[config.mk]
export PLATFORM = asap7
export DESIGN_NAME = oflow_apb_master
export DESIGN_NICKNAME = d
export VERILOG_FILES = /design/src/rtl/oflow_apb_master.sv
export SDC_FILE = /design/constraint.sdc
export NUM_CORES = 1
export LEC_CHECK = 0
export BUFFER_PORTS_ARGS = -buffer_cell BUFx2_ASAP7_75t_R
export CAP_MARGIN = 20
export CORE_AREA = 2 2 22.7 22.9
export CORNER = TC
export CTS_CLUSTER_DIAMETER = 8
export CTS_CLUSTER_SIZE = 30
export DETAILED_ROUTE_END_ITERATION = 10
export DIE_AREA = 0 0 24.7 24.9
export PLACE_DENSITY_LB_ADDON = 0.1
export SYNTH_ARGS = -nofsm -noshare
export SYNTH_HDL_FRONTEND = slang
export SYNTH_SLANG_ARGS = --single-unit
[constraint.sdc]
# times in ps, capacitances in fF
create_clock -name clk -period 610 [get_ports clk]
set_clock_uncertainty 20 [all_clocks]
set_input_delay 91.5 -clock clk [delete_from_list [all_inputs] [get_ports clk]]
set_output_delay 91.5 -clock clk [all_outputs]
set_load 10 [all_outputs]
[src/rtl/oflow_apb_master.sv]
// rtl/oflow_apb_master.sv - APB initiator for the oflow register file, fed by a 4-deep command FIFO
module oflow_apb_master #(
  parameter int ADDR_W      = 8,
  parameter int DATA_W      = 32,
  parameter int FIFO_DEPTH  = 4,
  parameter int TIMEOUT     = 16,
  parameter int RD_DATA_LAT = 1
) (
  input  logic              clk,
  input  logic              reset_N,
  input  logic              cmd_valid,
  output logic              cmd_ready,
  input  logic              cmd_write,
  input  logic [ADDR_W-1:0] cmd_addr,
  input  logic [DATA_W-1:0] cmd_wdata,
  output logic              apb_psel,
  output logic              apb_penable,
  output logic              apb_pwrite,
  output logic [ADDR_W-1:0] apb_addr,
  output logic [DATA_W-1:0] apb_pwdata,
  input  logic              apb_pready,
  input  logic [DATA_W-1:0] apb_prdata,
  output logic              rsp_valid,
  output logic              rsp_write,
  output logic              rsp_err,
  output logic [DATA_W-1:0] rsp_rdata,
  output logic              busy
);

  localparam int AW = (FIFO_DEPTH > 1) ? $clog2(FIFO_DEPTH) : 1;
  localparam int CW = $clog2(TIMEOUT + 1);
  localparam int EW = 1 + ADDR_W + DATA_W;

  typedef enum logic [1:0] {IDLE, SETUP, ACCESS, RDWAIT} state_t;

  state_t        state;
  logic [EW-1:0] mem [FIFO_DEPTH];
  logic [AW-1:0] wr_ptr;
  logic [AW-1:0] rd_ptr;
  logic [AW:0]   count;
  logic [CW-1:0] tcnt;
  logic [EW-1:0] head;
  logic          fifo_empty;
  logic          fifo_full;
  logic          push;
  logic          pop;
  logic          timeout_hit;
  logic          to_rdwait;
  logic          xfer_done;
  logic          next_cmd;

  assign fifo_empty  = (count == '0);
  assign fifo_full   = (count == (AW+1)'(FIFO_DEPTH));
  assign cmd_ready   = !fifo_full;
  assign push        = cmd_valid && !fifo_full;
  assign head        = mem[rd_ptr];
  assign busy        = (state != IDLE) || !fifo_empty;

  // the TIMEOUT-th consecutive not-ready cycle is the one that sees tcnt == TIMEOUT-1
  assign timeout_hit = !apb_pready && (tcnt >= CW'(TIMEOUT - 1));
  assign to_rdwait   = (state == ACCESS) && apb_pready && !apb_pwrite && (RD_DATA_LAT != 0);
  assign xfer_done   = (state == ACCESS) && ((apb_pready && !to_rdwait) || timeout_hit);
  assign next_cmd    = (state == IDLE) || (state == RDWAIT) || xfer_done;
  assign pop         = next_cmd && !fifo_empty;

  always_ff @(posedge clk) begin
    if (push) mem[wr_ptr] <= {cmd_write, cmd_addr, cmd_wdata};
  end

  always_ff @(posedge clk or negedge reset_N) begin
    if (!reset_N) begin
      wr_ptr <= '0;
      rd_ptr <= '0;
      count  <= '0;
    end else begin
      if (push) wr_ptr <= wr_ptr + 1'b1;
      if (pop)  rd_ptr <= rd_ptr + 1'b1;
      case ({push, pop})
        2'b10:   count <= count + 1'b1;
        2'b01:   count <= count - 1'b1;
        default: ;
      endcase
    end
  end

  always_ff @(posedge clk or negedge reset_N) begin
    if (!reset_N) begin
      state       <= IDLE;
      tcnt        <= '0;
      apb_psel    <= 1'b0;
      apb_penable <= 1'b0;
      apb_pwrite  <= 1'b0;
      apb_addr    <= '0;
      apb_pwdata  <= '0;
      rsp_valid   <= 1'b0;
      rsp_write   <= 1'b0;
      rsp_err     <= 1'b0;
      rsp_rdata   <= '0;
    end else begin
      rsp_valid <= 1'b0;
      case (state)
        IDLE: ;
        SETUP: begin
          state       <= ACCESS;
          apb_penable <= 1'b1;
          tcnt        <= '0;
        end
        ACCESS: begin
          if (!apb_pready && (tcnt != CW'(TIMEOUT))) tcnt <= tcnt + 1'b1;
          if (to_rdwait) begin
            state       <= RDWAIT;
            apb_psel    <= 1'b0;
            apb_penable <= 1'b0;
          end else if (xfer_done) begin
            rsp_valid <= 1'b1;
            rsp_write <= apb_pwrite;
            rsp_err   <= !apb_pready;
            rsp_rdata <= (apb_pready && !apb_pwrite) ? apb_prdata : '0;
          end
        end
        RDWAIT: begin
          rsp_valid <= 1'b1;
          rsp_write <= apb_pwrite;
          rsp_err   <= 1'b0;
          rsp_rdata <= apb_prdata;
        end
        default: state <= IDLE;
      endcase
      // chain straight into the next SETUP so back-to-back commands skip IDLE
      if (next_cmd) begin
        if (!fifo_empty) begin
          state                              <= SETUP;
          apb_psel                           <= 1'b1;
          apb_penable                        <= 1'b0;
          {apb_pwrite, apb_addr, apb_pwdata} <= head;
        end else begin
          state       <= IDLE;
          apb_psel    <= 1'b0;
          apb_penable <= 1'b0;
        end
      end
    end
  end

endmodule

# Yosys cells after proc, flatten, opt, wreduce, memory -nomap -nowiden
# Memory sizes are Yosys's and may differ from the RTL's. A register that Yosys moved wholly into a read port is not among the register bits.
# Index checks and enable logic that the tools add are counted.
# op_classes
n_addsub	5
order_cmp	1
eq_ne	11
mux	28
bitwise_logic	1
n_reduce_logical	33
# ops
op	count
two-way mux 32 bit	3
case mux 32 bit (2 select lines)	1
two-way mux 1 bit	14
nonzero test 2 bit	6
case mux 5 bit (2 select lines)	1
logical AND 1 bit	9
case mux 1 bit (2 select lines)	4
AND reduction 2 bit	4
== test 2 bit (second input constant)	3
zero test 1 bit	6
case mux 3 bit (2 select lines)	1
adder 5 x 1 -> 5 bit (second input constant)	1
greater-or-equal comparator 5 x 4 -> 1 bit (second input constant)	1
two-way mux 5 bit	1
inequality test 5 bit (second input constant)	1
adder 2 x 1 -> 2 bit (second input constant)	2
== test 2 x 1 -> 1 bit (second input constant)	2
logical OR 1 bit	4
two-way mux 2 bit	2
inequality test 2 bit (second input constant)	2
case mux 2 bit (2 select lines)	1
adder 3 x 1 -> 3 bit (second input constant)	1
== test 3 bit (second input constant)	1
zero test 3 bit	1
other kinds (7)	7
# word_totals
reg_bits	51
mem_bits_rw	164
in_bits	77
output_inout_bits	80
wordCells	91
mem_count	1
# mem_list
memory	words	word_bits	rd	rd_clocked_by_memory_dff	write_ports	line	rtl
mem	4	41	1	1	1	37	logic [EW-1:0] mem [FIFO_DEPTH];

# Longest topological paths before layout
# Gate-level depths: netlist (run 1).
# depth
depth_word	11
mapped_depth	8
depth_no_buf	5

# Worst setup path before layout (run 1)
# OpenSTA, ideal clock, no wires.
# synth_timing
path_type	register -> register
from	reg tcnt[1]
to	reg apb_pwdata[13]
setup_time_ps	22.4
arrival_ps	297.1
slack_ps	270.5
path_stages_with_launch	8
n_path_buf	2
synth_period_minus_slack_ps	339.5
cell_sequence	DFFASRHQNx1 > OR4x1 > AND5x1 > OR4x1 > BUFx3 > NOR2x2 > BUFx6f > AO221x2
# synth_between
elab_chain_cells	6
# synth_rtl
element	line	rtl
start, declared	41	logic [CW-1:0] tcnt;
start signal, assigned	109	if (!apb_pready && (tcnt != CW'(TIMEOUT))) tcnt <= tcnt + 1'b1;
greater-or-equal comparator 5 x 4 -> 1 bit	60	assign timeout_hit = !apb_pready && (tcnt >= CW'(TIMEOUT - 1));
logical AND 1 bit	60	
logical OR 1 bit	62	assign xfer_done = (state == ACCESS) && ((apb_pready && !to_rdwait) || timeout_hit);
logical AND 1 bit	62	
logical OR 1 bit	63	assign next_cmd = (state == IDLE) || (state == RDWAIT) || xfer_done;
AND reduction 2 bit (no source line)	-	
end signal, assigned	94	apb_pwdata <= '0;
end signal, assigned	135	{apb_pwrite, apb_addr, apb_pwdata} <= head;
end, declared	20	output logic [DATA_W-1:0] apb_pwdata,
# No other way between the ends.
# A chain may end at the register's enable or synchronous reset.

# Worst setup path in the final report (run 1)
# layout_timing
from	reg count[1]
to	out busy
# layout_between
elab_chain_cells	3
# layout_rtl
element	line	rtl
start, declared	40	logic [AW:0] count;
start signal, assigned	79	2'b10: count <= count + 1'b1;
start signal, assigned	80	2'b01: count <= count - 1'b1;
zero test 3 bit	52	assign fifo_empty = (count == '0);
zero test 1 bit	-	
logical OR 1 bit	57	assign busy = (state != IDLE) || !fifo_empty;
end, declared	27	output logic busy
# No other way between the ends.

==> flow_summary.json, run 1 <==
{
  "drt-initial-drc-count": 217,
  "finalWirelength_mm": 3.57,
  "die_y_um": 24.9,
  "maxCapViolations": 0,
  "groute.usage.overall_pct": 6.78,
  "powerDensity_mw_per_mm2": 15400,
  "regToRegSetupSlack_ps": 202,
  "overflow": 0,
  "switching_share_pct": 41.9,
  "ys_seq_area_share_pct": 51.6,
  "port_buffers": 156,
  "antenna_left": 0,
  "p_leak_nw": 131,
  "via_per_inst": 6.70,
  "drc_errors": 0,
  "p_int_mw": 1.68,
  "grt_pass1_wl_mm": 5.45,
  "period_needed_ps": 419,
  "cts_root_buf": "BUFx4",
  "grt_pass1_vias": 9525,
  "post-cts-setup-buffers": 0,
  "diodes": 0,
  "ys_seq_elements": 256,
  "numCtsBuffers": 21,
  "place_congestion": 0.523,
  "netlist_area_um2": 160,
  "hold_violations": 0,
  "placementRows": 76,
  "setup_viol": 0,
  "worstHoldStart": "cmd_addr[7]",
  "num-fill-cells": 2128,
  "r2r_cells": 6,
  "hpwl_mm": 2.15,
  "cts_tree": "done",
  "pwr-share-clk_pct": 12.1,
  "path_clk_slew_ps": 25,
  "vdd_drop_max_v": 0.00443,
  "syn_avg_cell_area_um2": 0.139,
  "critPathLaunchType": "flop",
  "clk_latency_ps": 99,
  "cts_resized": 0,
  "worstSetupEndpointType": "primary output",
  "num_vias": 10684,
  "rsz0062_at_grt": "no",
  "avgRoutedWirePerCell_um": 2.24,
  "io_pins": 157,
  "status": "complete, no violations",
  "hold_path.class": "in -> reg",
  "syn_inst": 1151,
  "critPathArrivalTime_ps": 308,
  "route.m4.wl_um": 277,
  "final.setup.tns_ps": 0,
  "clkSinkCount": 256,
  "firstDrtPassIters": 4,
  "crit_required_ps": 499,
  "drt-m2-wl_mm": 1.64,
  "layout_commonest_cell": "BUFx2",
  "pwr-share-seq_pct": 37.9,
  "whs_ps": 11.4,
  "hold_end": "mem[0][39]",
  "synthToLayoutAreaGrowth_pct": 17.4,
  "maxSlewHeadroom_pct": 28.0,
  "max_freq_mhz": 2390,
  "finalCritPeriodShare_pct": 68.7,
  "clk_path_buf_depth": 3,
  "r2r_start": "count[1]",
  "tightest_slew_ps": 230,
  "drv_slew": 0,
  "fp.dieW_um": 24.7,
  "grt_max_degree": 108,
  "timing.rr.end": "mem[2][16]",
  "most-common-layout-cells": "BUFx2, AO21x1, NOR2x1",
  "power_switching_mw": 1.21,
  "criticalPathCategory": "reg -> out",
  "cp_max_fo": 6,
  "core_um2": 423,
  "p_comb_share_pct": 50.0,
  "initial_core_util_pct": 37.8,
  "synth_cell_type_count": 34,
  "hold_path_depth": 3,
  "htreeDepth": 1,
  "place_area_um2": 175,
  "fin_area_um2": 188,
  "nNetsFinal": 1504,
  "die-area_um2": 615,
  "route.m3.wl_mm": 1.55,
  "drive_above_1_share_pct": 28.2,
  "yosysWarnings": 1
}
[cell usage after synthesis (all sizes together)]
master     instances  share of area (%)
NOR2             167                9.2
NOR3               1               0.10
OA21               2               0.13
DFFASRHQN         92                 22
AND5               1              0.073
AOI22              1              0.091
AND2              49                2.7
AO31               1               0.15
AO221             17                1.6
TIEHI              1              0.027
OAI21              2               0.15
OA211             50                3.6
NAND2             65                3.6
OR4                4               0.25
AOI211             1               0.11
XNOR2              7               0.71
AO21             193                 11
AO32              34                2.5
OR3                4               0.22
OA31               1               0.14
DFFHQN           164                 30
INV              140                3.8
XOR2               1               0.10
BUF               83                3.8
AOI21             42                3.1
AND3               8               0.44
AND4              18                1.1
OR2                2               0.11
[kinds of logic (layout without fill, tap and decap cells)]
group | count (synthesis) | after routing | synth area share [%]
simple gates | 319 | 319 | 17.8
flops | 256 | 256 | 51.6
compound gates | 344 | 344 | 22.1
buf+inv | 223 | 423 | 7.66
xor+xnor | 8 | 8 | 0.810
other cells | 1 | 92 | 0.0273
[metal layers]
metal / part of all wire, % / global-route usage (%)
M5: 3.1 / 1.57
M2: 46 / 17.4
M6: 0 / 0
M7: 0 / 0
M4: 7.8 / 1.78
M3: 43 / 12.5
[worst max path at each step]
stage          cells past startpoint              to       start  slack [ps]
2_1_floorplan                      7  apb_pwdata[13]     tcnt[1]         270
3_3_place_gp                       6   apb_pwdata[9]  apb_pready         202
3_5_place_dp                       6  apb_pwdata[18]  apb_pready         200
4_1_cts                            4            busy    count[1]         185
5_1_grt                            4            busy    count[1]         173
6_report                           4            busy    count[1]         191
[area by class of cell]
| class | instances | area, um^2 | area share, % |
|---|---|---|---|
| Sequential cell | 256 | 82.7 | 44.0 |
| Multi-Input combinational cell | 671 | 65.1 | 34.7 |
| Timing Repair Buffer | 245 | 18.3 | 9.74 |
| Inverter | 140 | 6.14 | 3.27 |
| Tap cell | 152 | 4.43 | 2.36 |
| Clock buffer | 25 | 4.26 | 2.27 |
| Tie cell | 92 | 4.02 | 2.14 |
| Clock inverter | 13 | 2.96 | 1.57 |
[worst max-delay path, stage by stage, from the launching register on]
cell	delay (ps)
DFFASRHQNx1	84
AND3x1	50
AND3x1	29
INVx1	8
BUFx2	35
[power by group through the flow]
stage,clock network (mW),logic (mW),registers [mW]
after global routing,0.375,1.52,1.11
final,0.351,1.44,1.09
after detailed placement,0,1.45,1.12
after global placement,0,1.44,1.12
after CTS,0.359,1.46,1.10
after floorplan,0,1.28,1.09
[stage by stage]
stage / power, mW / cells / setup WS (ps) / utilization [%]
after floorplan: 2.37 / 1242 / 270 / -
after global routing: 3.01 / 1594 / 173 / 44.4
after CTS: 2.92 / 1591 / 185 / 44.4
after global placement: 2.56 / 1480 / 202 / 41.4
after detailed placement: 2.56 / 1480 / 200 / 41.4
final: 2.89 / 1594 / 191 / 44.4
[sequential cells by signal, indices dropped and copies added (netlist names)]
| register | cells |
|---|---|
| rsp_rdata | 32 |
| apb_psel | 1 |
| apb_addr | 8 |
| apb_pwrite | 1 |
| state | 2 |
| rd_ptr | 2 |
| apb_penable | 1 |
| rsp_write | 1 |
| count | 3 |
| apb_pwdata | 32 |
| rsp_err | 1 |
| rsp_valid | 1 |
| mem | 164 |
| wr_ptr | 2 |
| tcnt | 5 |
[what timing repair did]
item / 4_1_cts / 5_1_grt
endpoints found under the hold margin: 196 / 13
endpoints found under the setup margin: 0 / 0
hold buffers: 73 / 3
Power figures use the tool's default switching activity.
==> run 2: changes to the inputs <==
--- a/config.mk
+++ b/config.mk
@@ -5,14 +5,15 @@
 export SDC_FILE = /design/constraint.sdc
 export NUM_CORES = 1
 export LEC_CHECK = 0
+export ABC_AREA = 1
 export BUFFER_PORTS_ARGS = -buffer_cell BUFx2_ASAP7_75t_R
 export CAP_MARGIN = 20
-export CORE_AREA = 2 2 22.7 22.9
+export CORE_AREA = 2 2 22.8 23
 export CORNER = TC
 export CTS_CLUSTER_DIAMETER = 8
 export CTS_CLUSTER_SIZE = 30
 export DETAILED_ROUTE_END_ITERATION = 10
-export DIE_AREA = 0 0 24.7 24.9
+export DIE_AREA = 0 0 24.8 25
 export PLACE_DENSITY_LB_ADDON = 0.1
 export SYNTH_ARGS = -nofsm -noshare
 export SYNTH_HDL_FRONTEND = slang
==> constraint.sdc (replaced) <==
# times in ps, capacitances in fF
create_clock -name clk -period 390 [get_ports clk]
set_clock_uncertainty 20 [all_clocks]
set_input_delay 58.5 -clock clk [delete_from_list [all_inputs] [get_ports clk]]
set_output_delay 58.5 -clock clk [all_outputs]
set_load 10 [all_outputs]
==> run 2 against run 1 <==
Compared with the run above: area after synthesis rose by 1.2%; final cell count rose by 14%; via count rose by 8.9%; largest cell class unchanged; worst hold slack got worse by 3.6 ps; total power rose by 65%; die area rose by 0.81%; flip-flop and latch count did not move; clock power rose by 47%; sequential share of layout area fell by 3.4 points; wire length rose by 4.2%; global-route usage rose by 0.30 points; worst setup slack got worse by 180 ps.
==> flow_summary.json, run 2 <==
{
  "clk_path_buf_depth": 3,
  "layout_commonest_cell": "BUFx2",
  "yosysWarnings": 1,
  "diodes": 0,
  "rsz0062_at_grt": "no",
  "critPathArrivalTime_ps": 446,
  "place_congestion": 0.522,
  "synth_cell_type_count": 28,
  "worstSetupEndpointType": "flop",
  "route.m3.wl_mm": 1.69,
  "powerDensity_mw_per_mm2": 23500,
  "drc_errors": 0,
  "die-area_um2": 620,
  "syn_inst": 1177,
  "via_per_inst": 6.41,
  "syn_avg_cell_area_um2": 0.138,
  "top_regs": "mem: 164 flops, apb_pwdata: 32 flops, rsp_rdata: 32 flops",
  "io_pins": 157,
  "initial_core_util_pct": 37.6,
  "critPathLaunchType": "flop",
  "pre_cts_ws_ps": 29.3,
  "criticalPathCategory": "reg -> reg",
  "firstDrtPassIters": 3,
  "synth.most_common_cell": "AO21x1",
  "synth.area.top_cells": "DFFHQNx1, DFFASRHQNx1, AO21x1, NOR2x1, OAI21x1",
  "route.m4.wl_um": 264,
  "path_cells": "BUFx3 > AND2x4 > NAND2x2 > NAND2x2 > OR2x2 > NOR2x2 > BUFx6f > NOR2x1 > AO21x1 > BUFx2",
  "placementRows": 77,
  "status": "complete, no violations",
  "setup_ws_ps": 15.1,
  "antenna_left": 0,
  "regMostFlops": "mem",
  "ys_seq_area_share_pct": 51.0,
  "clkSinkCount": 256,
  "hold_path.class": "in -> reg",
  "drv_slew": 0,
  "drt-m2-wl_mm": 1.65,
  "vdd_drop_max_v": 0.00975,
  "core_um2": 431,
  "most-common-layout-cells": "BUFx2, AO21x1, NOR2x1",
  "crit_required_ps": 461,
  "cpMostUsedCell": "NAND2x2",
  "maxCapViolations": 0,
  "hpwl_mm": 2.34,
  "period_needed_ps": 375,
  "cp_max_fo": 18,
  "numCtsBuffers": 20,
  "ys_seq_elements": 256,
  "netlist_area_um2": 162,
  "max_freq_mhz": 2670,
  "async_flop_share_pct": 35.9,
  "cts_tree": "done",
  "finalCritPeriodShare_pct": 96.1,
  "cpPeakStageDelay_ps": 67,
  "clk_latency_ps": 97,
  "tightest_slew_ps": 182,
  "avgRoutedWirePerCell_um": 2.05,
  "cp_slowest_cell": "DFFASRHQNx1",
  "synth_top_cell_by_area": "DFFHQNx1",
  "synth_common_cells": "AO21x1, NOR2x1, DFFHQNx1, INVx1, DFFASRHQNx1",
  "finalWirelength_mm": 3.72,
  "place_inst": 1527,
  "final.setup.tns_ps": 0,
  "final_cells": 1816,
  "largest_reg_flops": 164,
  "fp.dieW_um": 24.8,
  "synth_ff_type": "DFFHQNx1",
  "setup_viol": 0,
  "p_leak_nw": 149,
  "path_clk_slew_ps": 22,
  "grt_pass1_vias": 10895,
  "hold_violations": 0,
  "cts_root_buf": "BUFx4",
  "drive_above_1_share_pct": 31.9,
  "die_y_um": 25,
  "num_vias": 11635,
  "nNetsFinal": 1725,
  "netlist.area_leader.share_pct": 29.5,
  "maxSlewHeadroom_pct": 43.0,
  "synthToLayoutAreaGrowth_pct": 25.6,
  "port_buffers": 156,
  "groute.usage.overall_pct": 7.08,
  "num-fill-cells": 2256,
  "grt_max_degree": 63,
  "overflow": 0,
  "htreeDepth": 1,
  "drt-initial-drc-count": 153,
  "grt_pass1_wl_mm": 5.81,
  "power.total_mw": 4.77
}
## run 2: worst max-delay path, delay by kind of cell, from the launching register on
kind / cells / cell delay (ps)
and+or+nand+nor: 6 / 157
DFF: 1 / 67
AOI/OAI and AO/OA: 1 / 23
buffers and inverters: 3 / 89
## run 2: cell families after synthesis
| family | count (synthesis) | share of synthesized area, % |
|---|---|---|
| AOI/OAI and AO/OA | 445 | 25.2 |
| xor gates and xnor gates | 6 | 0.594 |
| other | 1 | 0.0270 |
| and+or+nand+nor | 289 | 16.0 |
| DFF | 256 | 51.0 |
| buffers and inverters | 180 | 7.14 |
## run 2: repair_timing
item,in CTS,in global routing
resized for setup,6,5
setup endpoints to repair,1,2
endpoints found under the hold margin,237,17
setup buffers,4,1
hold buffers,234,14
## run 2: final cells by class
cell class | count | area, um^2 | share of cell area, %
flip-flops and latches | 256 | 82.7 | 40.6
multi-input cells | 740 | 67.8 | 33.3
repair buffers | 438 | 33.6 | 16.5
well taps | 154 | 4.49 | 2.21
inverters | 100 | 4.45 | 2.19
clock buffers | 24 | 4.08 | 2.01
tie cells | 92 | 4.02 | 1.98
clock inverters | 12 | 2.30 | 1.13
## run 2: metal layers
metal | share of wire, % | track usage, % | vias up
M1 | - | - | 4700
M2 | 44 | 17.6 | 6412
M3 | 45 | 13.9 | 422
M4 | 7.1 | 1.49 | 97
M5 | 3.2 | 1.51 | 2
M6 | 0 | 0 | 2
M7 | 0 | 0 | -
## run 2: path summary, 6_finish.rpt
kind                                start             to  slack (ps)  depth (start not counted)
max in group asynchronous         reset_N    apb_addr[1]         247                          6
min in group asynchronous         reset_N  rsp_rdata[20]          22                          6
max                              count[0]     mem[1][33]          15                         10
max reg2reg                      count[0]     mem[1][33]          15                         10
min reg2reg                 apb_pwdata[4]  apb_pwdata[4]          36                          1
min                        apb_prdata[27]  rsp_rdata[27]           8                          5
## run 2: metrics by stage
step	util, %	area [um^2]	hold slack, ps
finish	47.2	204	7.75
global route	47.2	204	-0.0647
CTS	46.9	202	0.00119
detailed placement	41.4	178	37.0
global placement	41.4	178	36.6
floorplan	-	166	17.3
## run 2: where the power goes
group	internal (mW)	switching (mW)
Sequential	1.44	0.246
Clock	0.225	0.291
Combinational	1.10	1.47
==> run 3: changes to the inputs <==
--- a/config.mk
+++ b/config.mk
@@ -14,7 +14,7 @@
 export CTS_CLUSTER_SIZE = 30
 export DETAILED_ROUTE_END_ITERATION = 10
 export DIE_AREA = 0 0 24.8 25
-export PLACE_DENSITY_LB_ADDON = 0.1
+export PLACE_DENSITY = 0.66
 export SYNTH_ARGS = -nofsm -noshare
 export SYNTH_HDL_FRONTEND = slang
 export SYNTH_SLANG_ARGS = --single-unit
==> run 3 against run 2 <==
Compared with the run above: the flow now finishes with violations (hold timing); largest cell class unchanged; critical path depth unchanged; final cell count about the same; flip-flop and latch count is the same; largest power group unchanged.
==> flow_summary.json, run 3 (synthesis gave the netlist of run 2 again) <==
{
  "vdd_drop_max_v": 0.00923,
  "powerDensity_mw_per_mm2": 23600,
  "path_clk_slew_ps": 28,
  "drv_slew": 0,
  "route.m3.wl_mm": 1.63,
  "whs_ps": -0.898,
  "path_cells": "BUFx3 > AND2x4 > NAND2x2 > NAND2x2 > INVx1 > AND3x1 > BUFx8 > NOR2x1 > AO21x1 > BUFx2",
  "setup_viol": 0,
  "drive_above_1_share_pct": 31.9,
  "status": "finished, violations left",
  "layout_commonest_cell": "BUFx2",
  "cp_top_family": "buffers and inverters",
  "antenna_left": 0,
  "hold_violations": 1,
  "timing.rr.end": "mem[2][24]",
  "num_vias": 11790,
  "hold_path.class": "in -> async",
  "port_buffers": 156,
  "drt-initial-drc-count": 189,
  "synthToLayoutAreaGrowth_pct": 26.0,
  "clk_latency_ps": 101,
  "cp_max_fo": 52,
  "route.m4.wl_um": 363,
  "numCtsBuffers": 19,
  "cpPeakStageDelay_ps": 69,
  "via_per_inst": 6.50,
  "max_freq_mhz": 2670,
  "criticalPathCategory": "reg -> reg",
  "maxSlewHeadroom_pct": 35.2,
  "fin_area_um2": 204,
  "firstDrtPassIters": 3,
  "period_needed_ps": 375,
  "crit_required_ps": 464,
  "cts_root_buf": "BUFx4",
  "diodes": 0,
  "critPathArrivalTime_ps": 449,
  "overflow": 0,
  "nNetsFinal": 1725,
  "avgRoutedWirePerCell_um": 1.99,
  "die_y_um": 25,
  "clk_path_buf_depth": 3,
  "worstSetupEndpointType": "flop",
  "grt_pass1_vias": 10819,
  "tightest_slew_ps": 207,
  "final.setup.tns_ps": 0,
  "regToRegSetupSlack_ps": 15,
  "placementRows": 77,
  "p_leak_nw": 149,
  "cp_slowest_cell": "DFFASRHQNx1",
  "maxCapViolations": 0,
  "top_regs": "mem: 164 flops, apb_pwdata: 32 flops, rsp_rdata: 32 flops",
  "htreeDepth": 1,
  "pre_cts_ws_ps": 35.0,
  "io_pins": 157,
  "rsz0062_at_grt": "no",
  "drc_errors": 0,
  "cts_tree": "done",
  "fp.dieW_um": 24.8,
  "critPathLaunchType": "flop",
  "initial_core_util_pct": 37.6,
  "regMostFlops": "mem",
  "grt_pass1_wl_mm": 5.61,
  "cp_num_buf_inv": 4,
  "hpwl_mm": 2.21,
  "r2r_cells": 10,
  "finalWirelength_mm": 3.61,
  "drt-m2-wl_mm": 1.51,
  "violations": "hold timing",
  "clkSinkCount": 256,
  "core_um2": 431,
  "setup_ws_ps": 14.8,
  "most-common-layout-cells": "BUFx2, AO21x1, NOR2x1",
  "r2r_start": "count[1]",
  "grt_max_degree": 83,
  "groute.usage.overall_pct": 6.76,
  "place_area_um2": 177,
  "place_congestion": 0.544,
  "finalCritPeriodShare_pct": 96.2,
  "cpMostUsedCell": "NAND2x2",
  "largest_reg_flops": 164,
  "power.total_mw": 4.81,
  "die-area_um2": 620
}
run 3: cell count changes in the layout (fill, tap and decap cells not counted), sizes merged:
cell / delta
BUF: -1
INV: -2
CKINVDC: +2
run 3: cell type report:
class / instances / area, um^2
fillers: 2116 / 227
flip-flops and latches: 256 / 82.7
multi-input cells: 740 / 67.8
repair buffers: 439 / 33.2
well taps: 154 / 4.49
inverters: 100 / 4.46
tie cells: 92 / 4.02
clock buffers: 22 / 3.82
clock inverters: 12 / 3.59
run 3: power by group:
group	leakage (nW)	switching (mW)	internal, mW	total, mW
Clock	8.75	0.336	0.235	0.571
Sequential	53.2	0.252	1.44	1.69
Combinational	87.6	1.46	1.09	2.55
run 3: per-layer routing:
metal	global-route usage (%)	vias up	share of wire [%]
M1	-	4699	-
M2	16.7	6385	42
M3	13.2	618	45
M4	1.72	88	10
M5	1.32	0	2.9
M6	0	0	0
M7	0	-	0
run 3: metrics by stage:
stage | hold WS [ps] | utilization, % | cells
global route | -1.49 | 47.3 | 1815
floorplan | 17.3 | - | 1268
CTS | 0.0661 | 47.0 | 1794
detailed placement | 37.3 | 41.1 | 1518
global placement | 36.8 | 41.1 | 1518
finish | -0.898 | 47.3 | 1815
run 3: worst reg2reg max path, stage by stage (launching register included):
cell and delay (ps):
DFFASRHQNx1 69, BUFx3 28, AND2x4 24, NAND2x2 14, NAND2x2 19, INVx1 32, AND3x1 37, BUFx8 45
NOR2x1 39, AO21x1 25, BUFx2 19
run 3: timing repair:
item | 4_1_cts | 5_1_grt
gates resized for setup | 5 | 4
hold buffers | 237 | 21
setup buffers | 5 | 0
setup endpoints to repair | 1 | 1
hold endpoints to repair | 234 | 21
run 3: worst max path at each step:
stage                     startpoint           to  slack [ps]  cells after the start
final                       count[1]   mem[2][24]          15                     10
after global routing        count[1]   mem[2][24]           4                     10
after CTS                   state[0]         busy           7                      4
after detailed placement    state[1]  apb_addr[6]          35                      9
after global placement      state[1]  apb_addr[6]          42                      9
after floorplan             count[0]    mem[0][0]          47                      8
